The PDK used here is ASAP7 with modified .lib files: the timing, capacitance and power values were changed, while the .lef, .gds and wire RC files are unchanged. All results below are for the modified .lib, and differ from what the original PDK gives.

### src/rtl/pipe_skid_reg_pkg.sv
`default_nettype none
// ============================================================================
//  Module      : pipe_skid_reg_pkg
//  Description : Shared pipeline-register package. Holds the IF/ID payload
//                bundle (PC, Instr, PC_4) and the width constants used by the
//                generic skid-buffered pipeline stage.
//  Revision    : 1.0 - initial release
// ============================================================================
package pipe_skid_reg_pkg;

    // IF/ID payload bundle, packed MSB-first as {pc, instr, pc_4}
    typedef struct packed {
        logic [31:0] pc;
        logic [31:0] instr;
        logic [31:0] pc_4;
    } if_id_t;

    localparam int c_IF_ID_W    = $bits(if_id_t);
    localparam int c_PERF_CNT_W = 32;

    // Flatten an IF/ID bundle into the stage's untyped payload vector
    function automatic logic [c_IF_ID_W-1:0] pack_if_id(input if_id_t b);
        return b;
    endfunction

endpackage : pipe_skid_reg_pkg
`default_nettype wire

### src/rtl/pipe_skid_reg_sat_counter.sv
`default_nettype none
// ============================================================================
//  Module      : sat_counter
//  Description : Up-counter that stops at all-ones. Synchronous active-high
//                reset clears it; used for the stage's performance counters.
//  Revision    : 1.0 - initial release
// ============================================================================
module sat_counter #(
    parameter int CNT_W = 32
) (
    input  logic             clk,
    input  logic             rst,
    input  logic             inc,
    output logic [CNT_W-1:0] cnt_o
);

    logic [CNT_W-1:0] cnt_q;
    logic [CNT_W-1:0] cnt_d;

    // Next count: advance on inc unless already saturated
    always_comb begin
        cnt_d = cnt_q;
        if (inc && (cnt_q != {CNT_W{1'b1}})) begin
            cnt_d = cnt_q + {{(CNT_W-1){1'b0}}, 1'b1};
        end
    end

    // Count register
    always_ff @(posedge clk) begin
        if (rst) begin
            cnt_q <= '0;
        end else begin
            cnt_q <= cnt_d;
        end
    end

    assign cnt_o = cnt_q;

endmodule : sat_counter
`default_nettype wire

### src/rtl/pipe_skid_reg.sv
`default_nettype none
// ============================================================================
//  Module      : pipe_skid_reg
//  Description : Two-entry (main + skid) valid/ready pipeline register with
//                flush. in_ready is registered so upstream never sees a
//                combinational path from out_ready. Type-agnostic payload.
//                Optional performance counters compiled in with the macro
//                PIPE_SKID_PERF_EN (stall_cnt / flush_cnt ports).
//  Revision    : 1.0 - initial release
// ============================================================================
module pipe_skid_reg
    import pipe_skid_reg_pkg::*;
#(
    parameter int DATA_W = c_IF_ID_W,
    parameter int CNT_W  = c_PERF_CNT_W
) (
    input  logic              clk,
    input  logic              rst,
    input  logic              flush,
    input  logic              in_valid,
    output logic              in_ready,
    input  logic [DATA_W-1:0] in_data,
    output logic              out_valid,
    input  logic              out_ready,
    output logic [DATA_W-1:0] out_data,
    output logic [1:0]        occ
`ifdef PIPE_SKID_PERF_EN
    ,
    output logic [CNT_W-1:0]  stall_cnt,
    output logic [CNT_W-1:0]  flush_cnt
`endif
);

    logic              main_valid_q, main_valid_d;
    logic [DATA_W-1:0] main_data_q,  main_data_d;
    logic              skid_valid_q, skid_valid_d;
    logic [DATA_W-1:0] skid_data_q,  skid_data_d;
    logic              in_ready_q,   in_ready_d;

    logic              accept;
    logic              send;

    assign accept = in_valid & in_ready_q;
    assign send   = main_valid_q & out_ready;

    // Next-state for both entries. Skid can only be valid while main is
    // valid, so an empty main never needs to look at skid contents. Vacated
    // entries are zeroed so an empty main presents a NOP bubble.
    always_comb begin
        main_valid_d = main_valid_q;
        main_data_d  = main_data_q;
        skid_valid_d = skid_valid_q;
        skid_data_d  = skid_data_q;

        if (flush) begin
            main_valid_d = 1'b0;
            main_data_d  = '0;
            skid_valid_d = 1'b0;
            skid_data_d  = '0;
        end else if (!main_valid_q || send) begin
            if (skid_valid_q) begin
                main_valid_d = 1'b1;
                main_data_d  = skid_data_q;
                skid_valid_d = accept;
                skid_data_d  = accept ? in_data : '0;
            end else if (accept) begin
                main_valid_d = 1'b1;
                main_data_d  = in_data;
            end else begin
                main_valid_d = 1'b0;
                main_data_d  = '0;
            end
        end else if (accept) begin
            skid_valid_d = 1'b1;
            skid_data_d  = in_data;
        end

        in_ready_d = !skid_valid_d;
    end

    // Entry and ready registers; reset outranks flush and handshakes
    always_ff @(posedge clk) begin
        if (rst) begin
            main_valid_q <= 1'b0;
            main_data_q  <= '0;
            skid_valid_q <= 1'b0;
            skid_data_q  <= '0;
            in_ready_q   <= 1'b1;
        end else begin
            main_valid_q <= main_valid_d;
            main_data_q  <= main_data_d;
            skid_valid_q <= skid_valid_d;
            skid_data_q  <= skid_data_d;
            in_ready_q   <= in_ready_d;
        end
    end

    assign in_ready  = in_ready_q;
    assign out_valid = main_valid_q;
    assign out_data  = main_data_q;
    assign occ       = {1'b0, main_valid_q} + {1'b0, skid_valid_q};

`ifdef PIPE_SKID_PERF_EN
    // Perf counters: backpressure cycles and flush events
    generate
        if (1) begin : g_perf
            sat_counter #(.CNT_W(CNT_W)) u_stall_cnt (
                .clk   (clk),
                .rst   (rst),
                .inc   (main_valid_q & ~out_ready),
                .cnt_o (stall_cnt)
            );

            sat_counter #(.CNT_W(CNT_W)) u_flush_cnt (
                .clk   (clk),
                .rst   (rst),
                .inc   (flush),
                .cnt_o (flush_cnt)
            );
        end
    endgenerate
`else
    // Counter width only matters in the perf build; keep it referenced so
    // both builds share one parameter list.
    generate
        if (CNT_W < 1) begin : g_cnt_w_unused
        end
    endgenerate
`endif

endmodule : pipe_skid_reg
`default_nettype wire
### config.mk
export PLATFORM = asap7
export DESIGN_NAME = pipe_skid_reg
export DESIGN_NICKNAME = d
export VERILOG_FILES = /design/src/rtl/pipe_skid_reg_pkg.sv /design/src/rtl/pipe_skid_reg_sat_counter.sv /design/src/rtl/pipe_skid_reg.sv
export SDC_FILE = /design/constraint.sdc
export NUM_CORES = 1
export LEC_CHECK = 0
export ABC_AREA = 1
export BUFFER_PORTS_ARGS = -buffer_cell BUFx2_ASAP7_75t_R
export CAP_MARGIN = 25
export CELL_PAD_IN_SITES_DETAIL_PLACEMENT = 0
export CELL_PAD_IN_SITES_GLOBAL_PLACEMENT = 1
export CORE_UTILIZATION = 48
export CORNER = TC
export DETAILED_ROUTE_END_ITERATION = 8
export GPL_ROUTABILITY_DRIVEN = 0
export PLACE_DENSITY = 0.95
export SYNTH_ARGS = -nofsm -noshare
export SYNTH_HDL_FRONTEND = slang
export SYNTH_HIERARCHICAL = 1
export SYNTH_MINIMUM_KEEP_SIZE = 0
export SYNTH_SLANG_ARGS = --single-unit
export TC_NLDM_LIB_FILES = /design/modified/asap7sc7p5t_AO_RVT_TT_nldm_211120.lib /design/modified/asap7sc7p5t_INVBUF_RVT_TT_nldm_220122.lib /design/modified/asap7sc7p5t_OA_RVT_TT_nldm_211120.lib /design/modified/asap7sc7p5t_SIMPLE_RVT_TT_nldm_211120.lib /design/modified/asap7sc7p5t_SEQ_RVT_TT_nldm_220123.lib
### constraint.sdc
# times in ps, capacitances in fF
create_clock -name clk -period 460 [get_ports clk]
set_input_delay 46 -clock clk [delete_from_list [all_inputs] [get_ports clk]]
set_output_delay 46 -clock clk [all_outputs]
set_load 3 [all_outputs]
### asap7_excerpts/config.mk
# Some lines of asap7/config.mk
# The design's config.mk overrides what is set with ?=.
export DONT_USE_CELLS          = *x1p*_ASAP7* *xp*_ASAP7*
export DONT_USE_CELLS          += SDF* ICG*
export PLACE_DENSITY ?= 0.60
export MIN_ROUTING_LAYER       ?= M2
export MIN_CLK_ROUTING_LAYER   ?= M4
export MAX_ROUTING_LAYER       ?= M7
### asap7_excerpts/tech.lef
# Some lines of asap7/lef/asap7_tech_1x_201209.lef
LAYER M2
  TYPE ROUTING ;
  DIRECTION HORIZONTAL ;
  WIDTH 0.018 ;
  PITCH 0.045 0.036 ;
END M2
LAYER M3
  TYPE ROUTING ;
  DIRECTION VERTICAL ;
  PITCH 0.036 ;
  WIDTH 0.018 ;
END M3
LAYER M4
  TYPE ROUTING ;
  DIRECTION HORIZONTAL ;
  PITCH 0.048 ;
  WIDTH 0.024 ;
END M4
LAYER M5
  TYPE ROUTING ;
  DIRECTION VERTICAL ;
  PITCH 0.048 ;
  WIDTH 0.024 ;
END M5
LAYER M6
  TYPE ROUTING ;
  DIRECTION HORIZONTAL ;
  PITCH 0.064 ;
  WIDTH 0.032 ;
END M6
LAYER M7
  TYPE ROUTING ;
  DIRECTION VERTICAL ;
  PITCH 0.064 ;
  WIDTH 0.032 ;
  TYPE ROUTING ;
  DIRECTION VERTICAL ;
END M7
# Some lines of asap7/lef/asap7sc7p5t_28_R_1x_220121a.lef
SITE asap7sc7p5t
  CLASS CORE ;
  SIZE 0.054 BY 0.270 ;
END asap7sc7p5t
### asap7_excerpts/setRC.tcl
# Some lines of asap7/setRC.tcl
# kohm/um and fF/um, for estimates until the routed wires are extracted.
set_layer_rc -layer M2 -resistance 4.62311E-02 -capacitance 1.84542E-01
set_layer_rc -layer M3 -resistance 3.63251E-02 -capacitance 1.53955E-01
set_layer_rc -layer M4 -resistance 2.03083E-02 -capacitance 1.89434E-01
set_layer_rc -layer M5 -resistance 1.93005E-02 -capacitance 1.71593E-01
set_layer_rc -layer M6 -resistance 1.18619E-02 -capacitance 1.76146E-01
set_layer_rc -layer M7 -resistance 1.25311E-02 -capacitance 1.47030E-01
set_wire_rc -signal -resistance 3.23151E-02 -capacitance 1.73323E-01
set_wire_rc -clock -resistance 5.13971E-02 -capacitance 1.44549E-01
### asap7_excerpts/modified/cells.lib
/* modified .lib (not the original values) */
/* An excerpt, not the whole library; the values are the modified ones that the flow read. Cells:
   for some kinds of gate, the type with the most total area after synthesis of run 1. Some cells of
   the worst setup path after synthesis of run 1 are included. Some of that path's arcs have their
   delay table, with only the index points near the path's slews and loads. Further tables are
   examples, with their first few index points only. All files have the units and conditions of the
   first. Everything else is left out. */
/* /design/modified/asap7sc7p5t_AO_RVT_TT_nldm_211120.lib (modified) */
library (asap7sc7p5t_AO_RVT_TT_nldm_211120) {
  delay_model : table_lookup;
  capacitive_load_unit (1,ff);
  leakage_power_unit : "1pW";
  time_unit : "1ps";
  voltage_unit : "1V";
  nom_voltage : 0.7;
  lu_table_template (delay_template_7x7_x1) {
    variable_1 : input_net_transition;
    variable_2 : total_output_net_capacitance;
  }
  power_lut_template (power_template_7x7_x1) {
    variable_1 : input_transition_time;
    variable_2 : total_output_net_capacitance;
  }
  cell (AOI21x1_ASAP7_75t_R) {
    area : 0.11664;
    leakage_power () {
      value : 106.646;
    }
    pin (Y) {
      direction : output;
      function : "(!A1 * !B) + (!A2 * !B)";
      timing () {
        related_pin : "A2";
        timing_sense : negative_unate;
        timing_type : combinational;
        cell_rise (delay_template_7x7_x1) {
          index_1 ("5, 10, 20");
          index_2 ("0.36, 0.72");
          values ( \
            "6.25955, 7.27991", \
            "7.24555, 8.25354", \
            "8.85306, 10.0226" \
          );
        }
      }
      internal_power () {
        related_pin : "B";
        when : "(!A1 * !A2)";
        rise_power (power_template_7x7_x1) {
          index_1 ("5, 10");
          index_2 ("0.36, 0.72, 1.44");
          values ( \
            "0.334827, 0.340037, 0.346394", \
            "0.327244, 0.333724, 0.339586" \
          );
        }
      }
    }
    pin (A1) {
      direction : input;
      capacitance : 1.03464;
    }
    pin (A2) {
      direction : input;
      capacitance : 0.895859;
    }
    pin (B) {
      direction : input;
      capacitance : 1.05496;
    }
  }
}
/* /design/modified/asap7sc7p5t_INVBUF_RVT_TT_nldm_220122.lib (modified) */
library (asap7sc7p5t_INVBUF_RVT_TT_nldm_211120) {
  lu_table_template (delay_template_7x7_x1) {
    variable_1 : input_net_transition;
    variable_2 : total_output_net_capacitance;
  }
  cell (BUFx2_ASAP7_75t_R) {
    area : 0.0729;
    leakage_power () {
      value : 102.319;
    }
    pin (Y) {
      direction : output;
      function : "A";
    }
    pin (A) {
      direction : input;
      capacitance : 0.480851;
    }
  }
  cell (BUFx3_ASAP7_75t_R) {
    area : 0.08748;
    pin (Y) {
      direction : output;
      function : "A";
      timing () {
        related_pin : "A";
        timing_sense : positive_unate;
        timing_type : combinational;
        cell_rise (delay_template_7x7_x1) {
          index_1 ("10, 20");
          index_2 ("5.76, 11.52");
          values ( \
            "22.5357, 30.0263", \
            "25.6129, 33.0231" \
          );
        }
      }
    }
    pin (A) {
      direction : input;
      capacitance : 0.566631;
    }
  }
  cell (INVx1_ASAP7_75t_R) {
    area : 0.04374;
    leakage_power () {
      value : 40.927;
    }
    pin (Y) {
      direction : output;
      function : "!A";
      timing () {
        related_pin : "A";
        timing_sense : negative_unate;
        timing_type : combinational;
        cell_rise (delay_template_7x7_x1) {
          index_1 ("5, 10");
          index_2 ("0.72, 1.44, 2.88");
          values ( \
            "5.66386, 8.06982, 12.7719", \
            "7.13348, 9.52504, 14.1966" \
          );
        }
      }
    }
    pin (A) {
      direction : input;
      capacitance : 0.582732;
    }
  }
}
/* /design/modified/asap7sc7p5t_OA_RVT_TT_nldm_211120.lib (modified) */
library (asap7sc7p5t_OA_RVT_TT_nldm_211120) {
  lu_table_template (delay_template_7x7_x1) {
    variable_1 : input_net_transition;
    variable_2 : total_output_net_capacitance;
  }
  cell (OA21x2_ASAP7_75t_R) {
    area : 0.10206;
    leakage_power () {
      value : 110.25;
    }
    pin (Y) {
      direction : output;
      function : "(A1 * B) + (A2 * B)";
      timing () {
        related_pin : "A1";
        timing_sense : positive_unate;
        timing_type : combinational;
        cell_rise (delay_template_7x7_x1) {
          index_1 ("5, 10");
          index_2 ("1.44, 2.88, 5.76");
          values ( \
            "13.252, 15.569, 19.5905", \
            "14.2075, 16.5229, 20.5395" \
          );
        }
      }
    }
    pin (A1) {
      direction : input;
      capacitance : 0.538043;
    }
    pin (A2) {
      direction : input;
      capacitance : 0.567344;
    }
    pin (B) {
      direction : input;
      capacitance : 0.555474;
    }
  }
}
/* /design/modified/asap7sc7p5t_SIMPLE_RVT_TT_nldm_211120.lib (modified) */
library (asap7sc7p5t_SIMPLE_RVT_TT_nldm_211120) {
  lu_table_template (delay_template_7x7_x1) {
    variable_1 : input_net_transition;
    variable_2 : total_output_net_capacitance;
  }
  power_lut_template (power_template_7x7_x1) {
    variable_1 : input_transition_time;
    variable_2 : total_output_net_capacitance;
  }
  cell (NAND2x1_ASAP7_75t_R) {
    area : 0.08748;
    leakage_power () {
      value : 93.9726;
    }
    pin (Y) {
      direction : output;
      function : "(!A) + (!B)";
      internal_power () {
        related_pin : "B";
        rise_power (power_template_7x7_x1) {
          index_1 ("5, 10, 20");
          index_2 ("0.72, 1.44");
          values ( \
            "0.20359, 0.211688", \
            "0.19558, 0.201926", \
            "0.187657, 0.192485" \
          );
        }
      }
    }
    pin (A) {
      direction : input;
      capacitance : 1.0694;
    }
    pin (B) {
      direction : input;
      capacitance : 1.06956;
    }
  }
  cell (NAND2x2_ASAP7_75t_R) {
    area : 0.1458;
    pin (Y) {
      direction : output;
      function : "(!A) + (!B)";
      timing () {
        related_pin : "A";
        timing_sense : negative_unate;
        timing_type : combinational;
        cell_rise (delay_template_7x7_x1) {
          index_1 ("10, 20");
          index_2 ("2.88, 5.76, 11.52");
          values ( \
            "9.74753, 13.5785, 21.0429", \
            "12.1485, 15.9483, 23.4309" \
          );
        }
      }
    }
    pin (A) {
      direction : input;
      capacitance : 2.07581;
    }
    pin (B) {
      direction : input;
      capacitance : 2.20268;
    }
  }
  cell (NOR2x2_ASAP7_75t_R) {
    area : 0.1458;
    leakage_power () {
      value : 141.148;
    }
    pin (Y) {
      direction : output;
      function : "(!A * !B)";
      timing () {
        related_pin : "A";
        timing_sense : negative_unate;
        timing_type : combinational;
        cell_fall (delay_template_7x7_x1) {
          index_1 ("10, 20, 40, 80");
          index_2 ("2.88, 5.76, 11.52");
          values ( \
            "8.25978, 11.3435, 17.4245", \
            "10.5126, 13.6099, 19.6585", \
            "14.0226, 17.916, 24.1866", \
            "18.7284, 24.1509, 32.5115" \
          );
        }
      }
    }
    pin (A) {
      direction : input;
      capacitance : 1.93079;
    }
    pin (B) {
      direction : input;
      capacitance : 2.05083;
    }
  }
  cell (OR3x1_ASAP7_75t_R) {
    area : 0.08748;
    leakage_power () {
      value : 104.714;
    }
    pin (Y) {
      direction : output;
      function : "(A) + (B) + (C)";
      timing () {
        related_pin : "A";
        timing_sense : positive_unate;
        timing_type : combinational;
        cell_rise (delay_template_7x7_x1) {
          index_1 ("5, 10");
          index_2 ("0.72, 1.44, 2.88");
          values ( \
            "9.18024, 11.2918, 15.3047", \
            "10.3365, 12.4441, 16.4633" \
          );
        }
      }
    }
    pin (A) {
      direction : input;
      capacitance : 0.532358;
    }
    pin (B) {
      direction : input;
      capacitance : 0.497756;
    }
    pin (C) {
      direction : input;
      capacitance : 0.498013;
    }
  }
  cell (XOR2x2_ASAP7_75t_R) {
    area : 0.16038;
    leakage_power () {
      value : 222.544;
    }
    pin (Y) {
      direction : output;
      function : "(A * !B) + (!A * B)";
      timing () {
        related_pin : "A";
        timing_sense : positive_unate;
        timing_type : combinational;
        when : "!B";
        cell_rise (delay_template_7x7_x1) {
          index_1 ("5, 10, 20");
          index_2 ("1.44, 2.88, 5.76");
          values ( \
            "18.8138, 22.0046, 27.473", \
            "19.7991, 22.9876, 28.4559", \
            "21.6259, 24.7996, 30.2488" \
          );
        }
      }
    }
    pin (A) {
      direction : input;
      capacitance : 1.105;
    }
    pin (B) {
      direction : input;
      capacitance : 1.16644;
    }
  }
}
/* /design/modified/asap7sc7p5t_SEQ_RVT_TT_nldm_220123.lib (modified) */
library (asap7sc7p5t_SEQ_RVT_TT_nldm_220123) {
  lu_table_template (delay_template_7x7) {
    variable_1 : input_net_transition;
    variable_2 : total_output_net_capacitance;
  }
  power_lut_template (passive_power_template_7x1) {
    variable_1 : input_transition_time;
  }
  cell (DFFHQNx1_ASAP7_75t_R) {
    area : 0.2916;
    leakage_power () {
      value : 284.874;
    }
    pin (QN) {
      direction : output;
      function : "IQN";
      timing () {
        related_pin : "CLK";
        timing_sense : non_unate;
        timing_type : rising_edge;
        cell_rise (delay_template_7x7) {
          index_1 ("5, 10");
          index_2 ("0.72, 1.44");
          values ( \
            "30.0068, 33.1254", \
            "31.1112, 34.2334" \
          );
        }
      }
    }
    pin (CLK) {
      direction : input;
      capacitance : 0.488978;
      internal_power () {
        when : "(!D * !QN)";
        fall_power (passive_power_template_7x1) {
          index_1 ("5, 10, 20");
          values ( \
            "0.631221, 0.627446, 0.620957" \
          );
        }
      }
    }
    pin (D) {
      direction : input;
      capacitance : 0.575587;
    }
    ff (IQN,IQNN) {
      clocked_on : "CLK";
      next_state : "!D";
    }
  }
}
Results with the modified .lib:
Cells and area after synthesis of run 1, for the excerpt's cell types
{"cell_type": "DFFHQNx1", "count": 195, "area_um2": 56.862}
{"cell_type": "AOI21x1", "count": 193, "area_um2": 22.512}
{"cell_type": "NAND2x1", "count": 195, "area_um2": 17.059}
{"cell_type": "INVx1", "count": 295, "area_um2": 12.903}
{"cell_type": "OA21x2", "count": 97, "area_um2": 9.900}
{"cell_type": "OR3x1", "count": 96, "area_um2": 8.398}
{"cell_type": "BUFx2", "count": 64, "area_um2": 4.666}
{"cell_type": "BUFx3", "count": 20, "area_um2": 1.750}
{"cell_type": "NOR2x2", "count": 2, "area_um2": 0.292}
{"cell_type": "XOR2x2", "count": 1, "area_um2": 0.160}
{"cell_type": "NAND2x2", "count": 1, "area_um2": 0.146}
{"cell_type": "other types (7)", "count": 112, "area_um2": 17.409}
{"cell_type": "all cells", "count": 1271, "area_um2": 152.055}

Cell delays on the worst setup path before layout of run 1
OpenSTA, ideal clock, no wires.
{"block": "synth_launch", "path_kind": "reg2reg", "launch_clk_at_ps": 0.0}
{"cell_type": "DFFHQNx1", "pins": "CLK->QN", "edge_in_out": "rise->rise", "in_slew_ps": 0.0, "output_load_fF": 0.57, "arc_delay_ps": 28.2, "out_arrival_ps": 28.2}
{"cell_type": "BUFx3", "pins": "A->Y", "edge_in_out": "rise->rise", "in_slew_ps": 10.5, "output_load_fF": 6.79, "arc_delay_ps": 24.0, "out_arrival_ps": 52.3}
{"cell_type": "NOR2x2", "pins": "A->Y", "edge_in_out": "rise->fall", "in_slew_ps": 22.7, "output_load_fF": 5.89, "arc_delay_ps": 14.3, "out_arrival_ps": 66.6}
{"cell_type": "NAND2x2", "pins": "A->Y", "edge_in_out": "fall->rise", "in_slew_ps": 17.5, "output_load_fF": 3.97, "arc_delay_ps": 13.0, "out_arrival_ps": 79.6}
{"cell_type": "BUFx6f", "pins": "A->Y", "edge_in_out": "rise->rise", "in_slew_ps": 16.5, "output_load_fF": 11.98, "arc_delay_ps": 24.3, "out_arrival_ps": 103.8}
{"cell_type": "BUFx4f", "pins": "A->Y", "edge_in_out": "rise->rise", "in_slew_ps": 20.8, "output_load_fF": 13.96, "arc_delay_ps": 31.7, "out_arrival_ps": 135.6}
{"cell_type": "NAND3x1", "pins": "A->Y", "edge_in_out": "rise->fall", "in_slew_ps": 32.8, "output_load_fF": 0.90, "arc_delay_ps": 8.4, "out_arrival_ps": 144.0}
{"cell_type": "AOI21x1", "pins": "A2->Y", "edge_in_out": "fall->rise", "in_slew_ps": 10.7, "output_load_fF": 0.58, "arc_delay_ps": 8.0, "out_arrival_ps": 152.0}
{"block": "synth_path_end", "arrival_ps": 152.0, "required_ps": 446.8, "setup_slack_ps": 294.8}

Results with the modified .lib:
==> summary.md, run 1 <==
| Metric | Value |
|---|---|
| CP delay by family, top | `buffers and inverters` |
| Die width | `19.8 um` |
| Fmax | `4.12 GHz` |
| Biggest cell delay along the critical path | `53 ps` |
| WL M4 | `249 um` |
| Crit. Startpoint | `out_valid$_SDFFE_PP0P_` |
| Worst Setup Slack, final | `217 ps` |
| Largest area contributor in the netlist | `DFFHQNx1` |
| Nets | `1,682` |
| Max Cap Violations | `0` |
| CP Capture Type | `flip-flop` |
| Register area share after synthesis | `0.374` |
| Clock Latency Late Sink | `83 ps` |
| R2r worst-path depth | `6` |
| WS Path Type | `reg2reg` |
| Total congestion overflow | `0` |
| GRT busiest layer | `M2` |
| Slew HR | `0.294` |
| Layout area overhead | `21.1%` |
| Syn_area_per_cell | `0.120 um^2` |
| Port bufs | `200` |
| Fin. max-slew vios | `0` |
| Cell area power density | `5940 nW/um^2` |
| Hold buffer count at CTS | `107` |
| CTS Root Cell | `BUFx4` |
| Synth top area cells | `DFFHQNx1, AOI21x1, NAND2x1, NAND3x1, INVx1` |
| GRT Util Overall | `0.0968` |
| VDD IR max | `2.30 mV` |
| Crit path depth | `6` |
| Synthesized instance count | `1,271` |
| Share of layout cells above drive strength 1 | `0.326` |
| Die H | `19.8 um` |
| Dpl cell area | `166 um^2` |
| Xor and xnor fraction of the mapped netlist area | `0.00105` |
| Post-synthesis adder-cell area fraction | `0` |
| Final Setup Violations | `0` |
| Drt wl/cell | `1.80 um` |
| M3 Track Usage GR | `0.205` |
| M4 Use GR | `0.0250` |
| Reg clk slew, reported paths | `18 ps` |
| RSZ-0062 raised after global routing | `false` |
| LEAKAGE | `0.156 uW` |
| Setup WS pre-CTS | `212 ps` |
| Post-CTS Resized | `0` |
| Warnings from Yosys | `32` |
| Min Tclk post-route | `243 ps` |
| Routed WL | `3100 um` |
| DRC violations left | `0` |
| # fillers | `1,585` |
| CP bufs+invs | `2` |
| Required time of the critical path | `528 ps` |
| Hold_sp | `in_data[78]` |
| CTS Buffer Depth | `2` |
| CP Cell Sequence | `OAI21x1, INVx1, NOR2x2, BUFx6f, NAND2x1, AOI21x1` |
| DR iter-0 viols | `204` |
| Pin count of the biggest net entering global routing | `98` |
| Antenna diode count | `0` |
| Setup total negative slack | `0 ps` |
| Netlist cell types | `18` |
| Compound-gate portion of the synthesized area | `0.215` |
| Placed Instances | `1,536` |
| CTS HTree Levels | `4` |
| Least-Margin Pin Slew | `226 ps` |
| First-pass GRT wire length | `5010 um` |
| Hold Fails Final Rpt | `0` |
| TritonCTS clock tree | `done` |
| Vias/cell | `6.43` |
| Core ar. | `312 um^2` |
| Status | `complete, no violations` |
| Synthesized area | `152 um^2` |
| Synth top area share | `0.374` |
| DR vias | `11,082` |
| Std cell rows | `65` |
| Starting Density | `0.488` |
| Post-Synthesis Net Count | `1,372` |
| Die footprint | `392 um^2` |
| DR pass1 iterations | `6` |
| Post-route cell area | `184 um^2` |
| Detailed Place HPWL | `1930 um` |
| Reg-to-Reg Start | `out_valid$_SDFFE_PP0P_` |
| # IOs | `201` |
| Worst Hold Path Cells | `4` |
| Post-CTS Setup Inserts | `0` |
| CTS Sinks | `195` |
| Hold Crit Class | `in2reg` |
| Hold Slack | `3.00 ps` |
| Vias in the first global route | `10,718` |
| Fin crit share | `0.528` |
| Setup Skew | `7.41 ps` |
| Flops & latches, synth | `195` |
| M3 routed WL | `1570 um` |
| Crit path launch type | `flip-flop` |
| Max FO, Critical Path | `31` |
| CP max stage cell | `BUFx6f` |
| M2 GRT Util | `0.212` |
| Critical path data arrival time | `311 ps` |
| Routed length on M2 | `1160 um` |
| Final non-filler cell total | `1,724` |
| Total CTS buffers | `17` |
| Largest family of logic cells by synthesized area | `simple AND/OR/NAND/NOR gates` |
| Antenna-violating nets left | `0` |
| Simple-gate share of the synthesized area | `0.273` |
placed cells by master (no fill, tap or decap), drive strengths merged:
cell type  count
CKINVDC        6
OA21          97
NAND2        196
NAND3         96
AOI21        193
OR3           96
INV          301
DFFHQN       195
NOR2           5
BUF          406
OAI21          2
XOR2           1
layer usage:
layer  part of all wire  vias up
M4                0.080      130
M3                 0.51      552
M5                0.040        0
M1                    -     4538
M2                 0.37     5862
M7                    0        -
M6                    0        0
worst register-to-register path, delay by kind of cell, from the launching register on:
kind | cells | stage delay [ps]
DFF | 1 | 52
buffers and inverters | 2 | 74
AOI/OAI and AO/OA | 2 | 25
and+or+nand+nor | 2 | 79
metrics by stage:
stage | util | power [uW]
3_5_place_dp | 0.532 | 698
6_report | 0.591 | 1090
5_1_grt | 0.591 | 1120
4_1_cts | 0.579 | 1090
2_1_floorplan | - | 665
3_3_place_gp | 0.531 | 697
worst paths after layout:
| check | to | slack [ps] |
|---|---|---|
| hold reg to reg | out_data[29]$_SDFFE_PP0P_ | 35 |
| setup reg to reg | skid_data_q[57]$_SDFFE_PP0P_ | 217 |
| hold / removal | skid_data_q[78]$_SDFFE_PP0P_ | 3 |
| setup / recovery | skid_data_q[57]$_SDFFE_PP0P_ | 217 |
power by group:
| part | switching [uW] | leakage, uW | internal, uW | total (uW) |
|---|---|---|---|---|
| clock network | 207 | 0.00609 | 190 | 397 |
| logic | 76.1 | 0.0970 | 54.5 | 131 |
| registers | 2.83 | 0.0532 | 563 | 566 |
| total | 286 | 0.156 | 808 | 1090 |
kinds of logic (layout without fill, tap and decap cells):
logic type	Yosys count	after routing
buffers and inverters	390	713
flip-flops	195	195
AND/OR/NAND/NOR	393	393
AO/OA/AOI/OAI	292	292
XOR/XNOR	1	1
cell usage after synthesis:
cell	count
INVx1	295
DFFHQNx1	195
NAND2x1	195
AOI21x1	193
OA21x2	97
NAND3x1	96
OR3x1	96
BUFx2	64
BUFx3	20
BUFx6f	5
BUFx4f	4
NOR2x1	3
NOR2x2	2
OAI21x1	2
BUFx12f	1
INVx2	1
NAND2x2	1
XOR2x2	1
flip-flops by register name, indices dropped and copies added, names as in the netlist:
signal and cells:
out_data 96, in_ready 1, skid_valid_q 1, out_valid 1, skid_data_q 96
cell type report:
type,instances,area (um^2),share of cell area
clock buffer,21,4.43,0.0241
sequential,195,56.9,0.309
inverter,296,13.0,0.0706
timing repair buffer,385,29.3,0.159
tap,130,3.79,0.0206
multi-input combinational,686,74.4,0.404
clock inverter,11,2.36,0.0128
(Power assumes the default switching activity.)
==> run 2: changes to the inputs <==
--- a/config.mk
+++ b/config.mk
@@ -5,16 +5,16 @@
 export SDC_FILE = /design/constraint.sdc
 export NUM_CORES = 1
 export LEC_CHECK = 0
-export ABC_AREA = 1
+export ABC_AREA = 0
 export BUFFER_PORTS_ARGS = -buffer_cell BUFx2_ASAP7_75t_R
 export CAP_MARGIN = 25
 export CELL_PAD_IN_SITES_DETAIL_PLACEMENT = 0
 export CELL_PAD_IN_SITES_GLOBAL_PLACEMENT = 1
-export CORE_UTILIZATION = 48
+export CORE_UTILIZATION = 44
 export CORNER = TC
 export DETAILED_ROUTE_END_ITERATION = 8
 export GPL_ROUTABILITY_DRIVEN = 0
-export PLACE_DENSITY = 0.95
+export PLACE_DENSITY = 0.9
 export SYNTH_ARGS = -nofsm -noshare
 export SYNTH_HDL_FRONTEND = slang
 export SYNTH_HIERARCHICAL = 1
==> constraint.sdc (replaced) <==
# times in ps, capacitances in fF
create_clock -name clk -period 235 [get_ports clk]
set_input_delay 23.5 -clock clk [delete_from_list [all_inputs] [get_ports clk]]
set_output_delay 23.5 -clock clk [all_outputs]
set_load 3 [all_outputs]
Results with the modified .lib:
==> summary.md, run 2 <==
| Metric | Value |
|---|---|
| # IOs | `201 (unchanged)` |
| TritonCTS clock tree | `done` |
| M3 Track Usage GR | `0.195 (-0.0102)` |
| Total CTS buffers | `17 (unchanged)` |
| Nets | `1,539 (-8.5%)` |
| Port bufs | `200 (unchanged)` |
| Routed WL | `3000 um (-3.4%)` |
| Warnings from Yosys | `32 (unchanged)` |
| Fin crit share | `0.949` |
| M2 GRT Util | `0.210 (-0.00192)` |
| Pin count of the biggest net entering global routing | `55 (-44%)` |
| Hold Crit Class | `in2reg` |
| CTS HTree Levels | `4 (unchanged)` |
| Antenna-violating nets left | `0 (unchanged)` |
| Synthesized area | `135 um^2 (-11%)` |
| Main flop type after synthesis | `DFFHQNx1` |
| Die footprint | `382 um^2 (-2.6%)` |
| DR iter-0 viols | `269 (+32%)` |
| Cell area power density | `12,200 nW/um^2 (+110%)` |
| Syn_area_per_cell | `0.126 um^2 (+5.1%)` |
| Std cell rows | `64 (-1.5%)` |
| Netlist cell types | `19 (+1)` |
| GRT Util Overall | `0.0944 (-0.00239)` |
| DR vias | `10,626 (-4.1%)` |
| Post-Synthesis Net Count | `1,177 (-14%)` |
| R2r worst-path depth | `6 (unchanged)` |
| M4 Use GR | `0.0263 (+0.00125)` |
| First-pass GRT wire length | `4750 um (-5.0%)` |
| Hold Fails Final Rpt | `0 (unchanged)` |
| Top post-synthesis cells by count | `DFFHQNx1, BUFx2, NOR2x1` |
| Required time of the critical path | `212 ps (-317 ps)` |
| Least-Margin Pin Slew | `157 ps (-69.3 ps)` |
| Die width | `19.5 um (-1.3%)` |
| Setup Skew | `6.53 ps (-0.879 ps)` |
| Detailed Place HPWL | `1830 um (-5.4%)` |
| CTS Buffer Depth | `2 (unchanged)` |
| Die H | `19.5 um (-1.3%)` |
| Min Tclk post-route | `223 ps` |
| Hold EP | `out_valid$_SDFFE_PP0P_` |
| CTS Sinks | `195 (unchanged)` |
| Worst flop-to-flop path endpoint | `skid_data_q[86]$_SDFFE_PP0P_` |
| Synthesized instance count | `1,076 (-15%)` |
| Slew HR | `0.510 (+0.217)` |
| Reg-to-Reg Start | `out_valid$_SDFFE_PP0P_` |
| Commonest cells after routing, fill and taps aside | `BUFx2, DFFHQNx1, NOR2x1` |
| Status | `complete, no violations` |
| Dpl cell area | `143 um^2 (-14%)` |
| CTS Root Cell | `BUFx4` |
| Flops & latches, synth | `195 (unchanged)` |
| Synth top area share | `0.420 (+0.0462)` |
| Worst Hold Path Cells | `5 (+1)` |
| VDD IR max | `5.24 mV (+130%)` |
| Max FO, Critical Path | `28 (-9.7%)` |
| Critical path data arrival time | `199 ps (-111 ps)` |
| Largest area contributor in the netlist | `DFFHQNx1` |
| Synth top area cells | `DFFHQNx1, AO32x1, OAI21x1, OA21x2, BUFx2` |
| Most instantiated library cell after synthesis | `DFFHQNx1` |
| Commonest non-fill, non-tap cell in the layout | `BUFx2` |
| RSZ-0062 raised after global routing | `false` |
| Max Cap Violations | `0 (unchanged)` |
| Core ar. | `302 um^2 (-3.0%)` |
| FFs w/ async S/R, synth | `0 (unchanged)` |
| Final Setup Violations | `0 (unchanged)` |
| GRT busiest layer | `M2` |
| Total congestion overflow | `0 (unchanged)` |
| CP Capture Type | `primary output` |
| Layout area overhead | `25.6%` |
| LEAKAGE | `0.150 uW (-3.8%)` |
| WS Path Type | `reg2out` |
| Reg clk slew, reported paths | `18 ps (about the same)` |
| Antenna diode count | `0 (unchanged)` |
| Fin. max-slew vios | `0 (unchanged)` |
| Vias/cell | `6.73 (+4.7%)` |
| DRC violations left | `0 (unchanged)` |
| Hold_sp | `out_ready` |
| Clock Latency Late Sink | `80 ps (-3 ps)` |
| DR pass1 iterations | `4 (-2)` |
| Share of layout cells above drive strength 1 | `0.528 (+0.202)` |
| Fmax | `4.49 GHz` |
| Vias in the first global route | `10,115 (-5.6%)` |
| Post-route cell area | `170 um^2 (-7.7%)` |
| Drt wl/cell | `1.90 um (+5.5%)` |
| Starting Density | `0.448 (-0.0400)` |
| Register area share after synthesis | `0.420 (+0.0462)` |
| R2R setup slack | `17 ps (-200 ps)` |
| Setup total negative slack | `0 ps (unchanged)` |
| Crit path launch type | `flip-flop` |
==> run 2: changes by cell type after synthesis, moves of 69 or more <==
cell	before	now
AND2x2	0	96
AO32x1	0	96
AOI21x1	193	2
BUFx2	64	133
INVx1	295	98
NAND2x1	195	1
NAND3x1	96	0
NOR2x1	3	100
OAI21x1	2	96
==> run 2: where the power goes <==
group          internal (uW)  switching, uW  total, uW
registers               1100           13.3       1120
logic                    125            118        243
clock network            327            387        714
total                   1560            518       2080
==> run 2: critical path, cell delays in order, from the launching register on <==
cell,delay (ps)
DFFHQNx2,43
BUFx16f,24
XOR2x2,32
BUFx3,20
==> run 2: logic make-up (layout without fill, tap and decap cells) <==
kind of cell | after synthesis | in the layout | synth area share
DFF | 195 | 195 | 0.420
buffers and inverters | 289 | 664 | 0.144
and+or+nand+nor | 299 | 299 | 0.194
AOI/OAI and AO/OA | 292 | 292 | 0.241
xor gates and xnor gates | 1 | 1 | 0.00118
==> run 2: per-stage QoR <==
step	total power, uW	setup WS [ps]	hold slack, ps	util	cells
floorplan	1290	32.1	31.6	-	1076
global placement	1350	43.2	43.9	0.472	1250
detailed placement	1350	40.5	44.1	0.472	1250
CTS	2070	0.649	-34.7	0.554	1543
global route	2120	0.803	4.23	0.562	1579
finish	2080	12.1	8.14	0.562	1579
==> run 2: cell type report <==
cell class | instances | area, um^2
clock buffer | 21 | 3.97
timing repair buffer | 534 | 40.7
clock inverter | 11 | 1.41
fill | 1460 | 132
tap | 128 | 3.73
inverter | 98 | 4.29
sequential | 195 | 56.9
multi-input combinational | 592 | 59.0
==> run 2: what timing repair did <==
action | in CTS | in global routing
cloned | 1 | 0
hold endpoints to repair | 195 | 24
gates resized for setup | 3 | 1
endpoints found under the setup margin | 2 | 1
hold buffers | 259 | 36
setup buffers | 1 | 0
==> run 2: worst max-delay path by stage <==
stage                       startpoint                            to  slack [ps]  depth (start not counted)
4_1_cts        skid_valid_q$_SDFF_PP0_                        occ[0]         0.6                          3
2_1_floorplan   out_valid$_SDFFE_PP0P_     out_data[30]$_SDFFE_PP0P_          32                          8
3_5_place_dp    out_valid$_SDFFE_PP0P_  skid_data_q[16]$_SDFFE_PP0P_          40                          5
5_1_grt        skid_valid_q$_SDFF_PP0_                        occ[0]         0.8                          3
6_report       skid_valid_q$_SDFF_PP0_                        occ[0]          12                          3
3_3_place_gp    out_valid$_SDFFE_PP0P_     out_data[66]$_SDFFE_PP0P_          43                          5
==> run 2: per-layer routing <==
| layer | wire [um] | up-vias |
|---|---|---|
| M1 | - | 4257 |
| M2 | 1140 | 5603 |
| M3 | 1470 | 653 |
| M4 | 270 | 113 |
| M5 | 105 | 0 |
| M6 | 0 | 0 |
| M7 | 0 | - |
==> run 3: changes to the inputs <==
--- a/config.mk
+++ b/config.mk
@@ -10,11 +10,11 @@
 export CAP_MARGIN = 25
 export CELL_PAD_IN_SITES_DETAIL_PLACEMENT = 0
 export CELL_PAD_IN_SITES_GLOBAL_PLACEMENT = 1
-export CORE_UTILIZATION = 44
+export CORE_UTILIZATION = 40
 export CORNER = TC
 export DETAILED_ROUTE_END_ITERATION = 8
 export GPL_ROUTABILITY_DRIVEN = 0
-export PLACE_DENSITY = 0.9
+export PLACE_DENSITY = 0.84
 export SYNTH_ARGS = -nofsm -noshare
 export SYNTH_HDL_FRONTEND = slang
 export SYNTH_HIERARCHICAL = 1
Results with the modified .lib:
==> summary.md, run 3 (same netlist as run 2, synthesis figures left out) <==
| Metric | Value |
|---|---|
| Required time of the critical path | `212 ps (about the same)` |
| Status | `complete, no violations` |
| Least-Margin Pin Slew | `152 ps (-4.66 ps)` |
| Max FO, Critical Path | `30 (+7.1%)` |
| CTS Buffer Depth | `2 (unchanged)` |
| CP delay by family, top | `buffers and inverters` |
| Switching share of power | `0.259 (+0.00914)` |
| Setup Skew | `5.33 ps (-1.20 ps)` |
| Clock Latency Late Sink | `80 ps (about the same)` |
| Share of layout cells above drive strength 1 | `0.524 (-0.00361)` |
| Antenna-violating nets left | `0 (unchanged)` |
| CP Capture Type | `primary output` |
| Total CTS buffers | `17 (unchanged)` |
| Multi-input gate area | `59.0 um^2 (unchanged)` |
| Fin crit share | `0.950 (+0.00125)` |
| Commonest non-fill, non-tap cell in the layout | `BUFx2` |
| Die footprint | `416 um^2 (+9.0%)` |
| TritonCTS clock tree | `done` |
| Max Cap Violations | `0 (unchanged)` |
| Std cell rows | `67 (+4.7%)` |
| # fillers | `1,662 (+14%)` |
| DR pass1 iterations | `4 (unchanged)` |
| Hold Crit Class | `in2reg` |
| Pin count of the biggest net entering global routing | `79 (+44%)` |
| Antenna diode count | `0 (unchanged)` |
| CP bufs+invs | `2 (unchanged)` |
| Detailed Place HPWL | `1800 um (-1.4%)` |
| Die H | `20.4 um (+4.4%)` |
| Cell area power density | `12,400 nW/um^2 (+1.7%)` |
| Logic pwr share | `0.114 (-0.003)` |
| CTS Sinks | `195 (unchanged)` |
| LEAKAGE | `0.149 uW (-0.65%)` |
| Sw power | `546 uW (+5.3%)` |
| DRC violations left | `0 (unchanged)` |
| Commonest cells after routing, fill and taps aside | `BUFx2, DFFHQNx1, NOR2x1` |
| Setup total negative slack | `0 ps (unchanged)` |
| # IOs | `201 (unchanged)` |
| Vias/cell | `6.69 (-0.53%)` |
| First-pass GRT wire length | `4850 um (+2.0%)` |
| Final Setup Violations | `0 (unchanged)` |
| Power Total | `2110 uW (+1.6%)` |
| Core ar. | `332 um^2 (+9.9%)` |
| P_int | `1560 uW (+0.32%)` |
| Hold Fails Final Rpt | `0 (unchanged)` |
| CTS Root Cell | `BUFx4` |
| Clock power share | `0.356 (+0.012)` |
| VDD IR max | `5.39 mV (+2.8%)` |
| Starting Density | `0.408 (-0.0402)` |
| Total congestion overflow | `0 (unchanged)` |
| CP Cell Sequence | `BUFx16f, XOR2x2, BUFx2` |
| FF+latch area | `56.9 um^2 (unchanged)` |
| Min Tclk post-route | `223 ps (+0.294 ps)` |
| Drt wl/cell | `1.94 um (+2.3%)` |
| Layout area overhead | `25.5%` |
| Biggest cell delay along the critical path | `43 ps (about the same)` |
| Slew HR | `0.525 (+0.0146)` |
| Nets | `1,528 (-0.71%)` |
| Critical path data arrival time | `200 ps (about the same)` |
| Seq pwr share | `0.530 (-0.009)` |
| Crit path launch type | `flip-flop` |
| Routed WL | `3050 um (+2.0%)` |
| CP max stage cell | `DFFHQNx2` |
| DR iter-0 viols | `284 (+5.6%)` |
| Vias in the first global route | `10,155 (+0.40%)` |
| CTS HTree Levels | `4 (unchanged)` |
| Fin. max-slew vios | `0 (unchanged)` |
| RSZ-0062 raised after global routing | `false` |
| Reg clk slew, reported paths | `20 ps (about the same)` |
| Fmax | `4.48 GHz (-0.13%)` |
| GRT Util Overall | `0.0897 (-0.00467)` |
| Die width | `20.4 um (+4.4%)` |
| WS Path Type | `reg2out` |
| DR vias | `10,536 (-0.85%)` |
| Port bufs | `200 (unchanged)` |
==> run 3: per-layer routing <==
metal | routed length [um] | part of all wire | vias up | track usage
M1 | - | - | 4235 | -
M5 | 107 | 0.035 | 0 | 0.0238
M6 | 0 | 0 | 0 | 0
M4 | 291 | 0.095 | 120 | 0.0290
M3 | 1530 | 0.50 | 594 | 0.189
M7 | 0 | 0 | - | 0
M2 | 1130 | 0.37 | 5587 | 0.194
==> run 3: area by class of cell <==
type | instances | area share
clock inverters | 13 | 0.0135
clock buffers | 19 | 0.0223
well taps | 134 | 0.0230
multi-input cells | 592 | 0.348
flip-flops and latches | 195 | 0.335
repair buffers | 523 | 0.233
inverters | 98 | 0.0252
==> run 3: final timing paths <==
kind / startpoint / cells after the start / slack (ps) / endpoint
worst max register to register: skid_valid_q$_SDFF_PP0_ / 6 / 23 / skid_data_q[83]$_SDFFE_PP0P_
worst min-delay path: rst / 4 / 4 / out_data[24]$_SDFFE_PP0P_
worst min register to register: out_data[42]$_SDFFE_PP0P_ / 2 / 45 / out_data[42]$_SDFFE_PP0P_
worst max-delay path: skid_valid_q$_SDFF_PP0_ / 3 / 12 / occ[0]
==> run 3: worst register-to-register path, stage delays in order, from the launching register on <==
cell and delay (ps):
DFFHQNx2 43, BUFx3 24, AND2x4 21, AO21x2 36
BUFx6f 33, AO32x1 34, BUFx2 17
==> run 3: repair_timing <==
action | CTS | global route
hold buffers | 258 | 39
hold endpoints to repair | 195 | 25
setup endpoints to repair | 2 | 0
setup buffers | 1 | 0
resized for setup | 4 | 0
==> run 3: through the flow <==
step / hold WS, ps / cells / instance area, um^2 / setup slack (ps) / util
after floorplan: 31.6 / 1076 / 135 / 32.1 / -
after global placement: 44.0 / 1243 / 142 / 44.0 / 0.426
after detailed placement: 44.1 / 1243 / 142 / 44.9 / 0.426
after CTS: -36.7 / 1535 / 167 / 8.17 / 0.503
after global routing: 2.14 / 1574 / 170 / 2.80 / 0.511
final: 3.95 / 1574 / 170 / 11.8 / 0.511
==> run 3: power groups by stage <==
stage	Combinational, uW	Clock [uW]	Sequential [uW]
floorplan	138	0	1150
global placement	190	0	1160
detailed placement	191	0	1160
CTS	235	756	1120
global route	253	783	1120
finish	240	751	1120
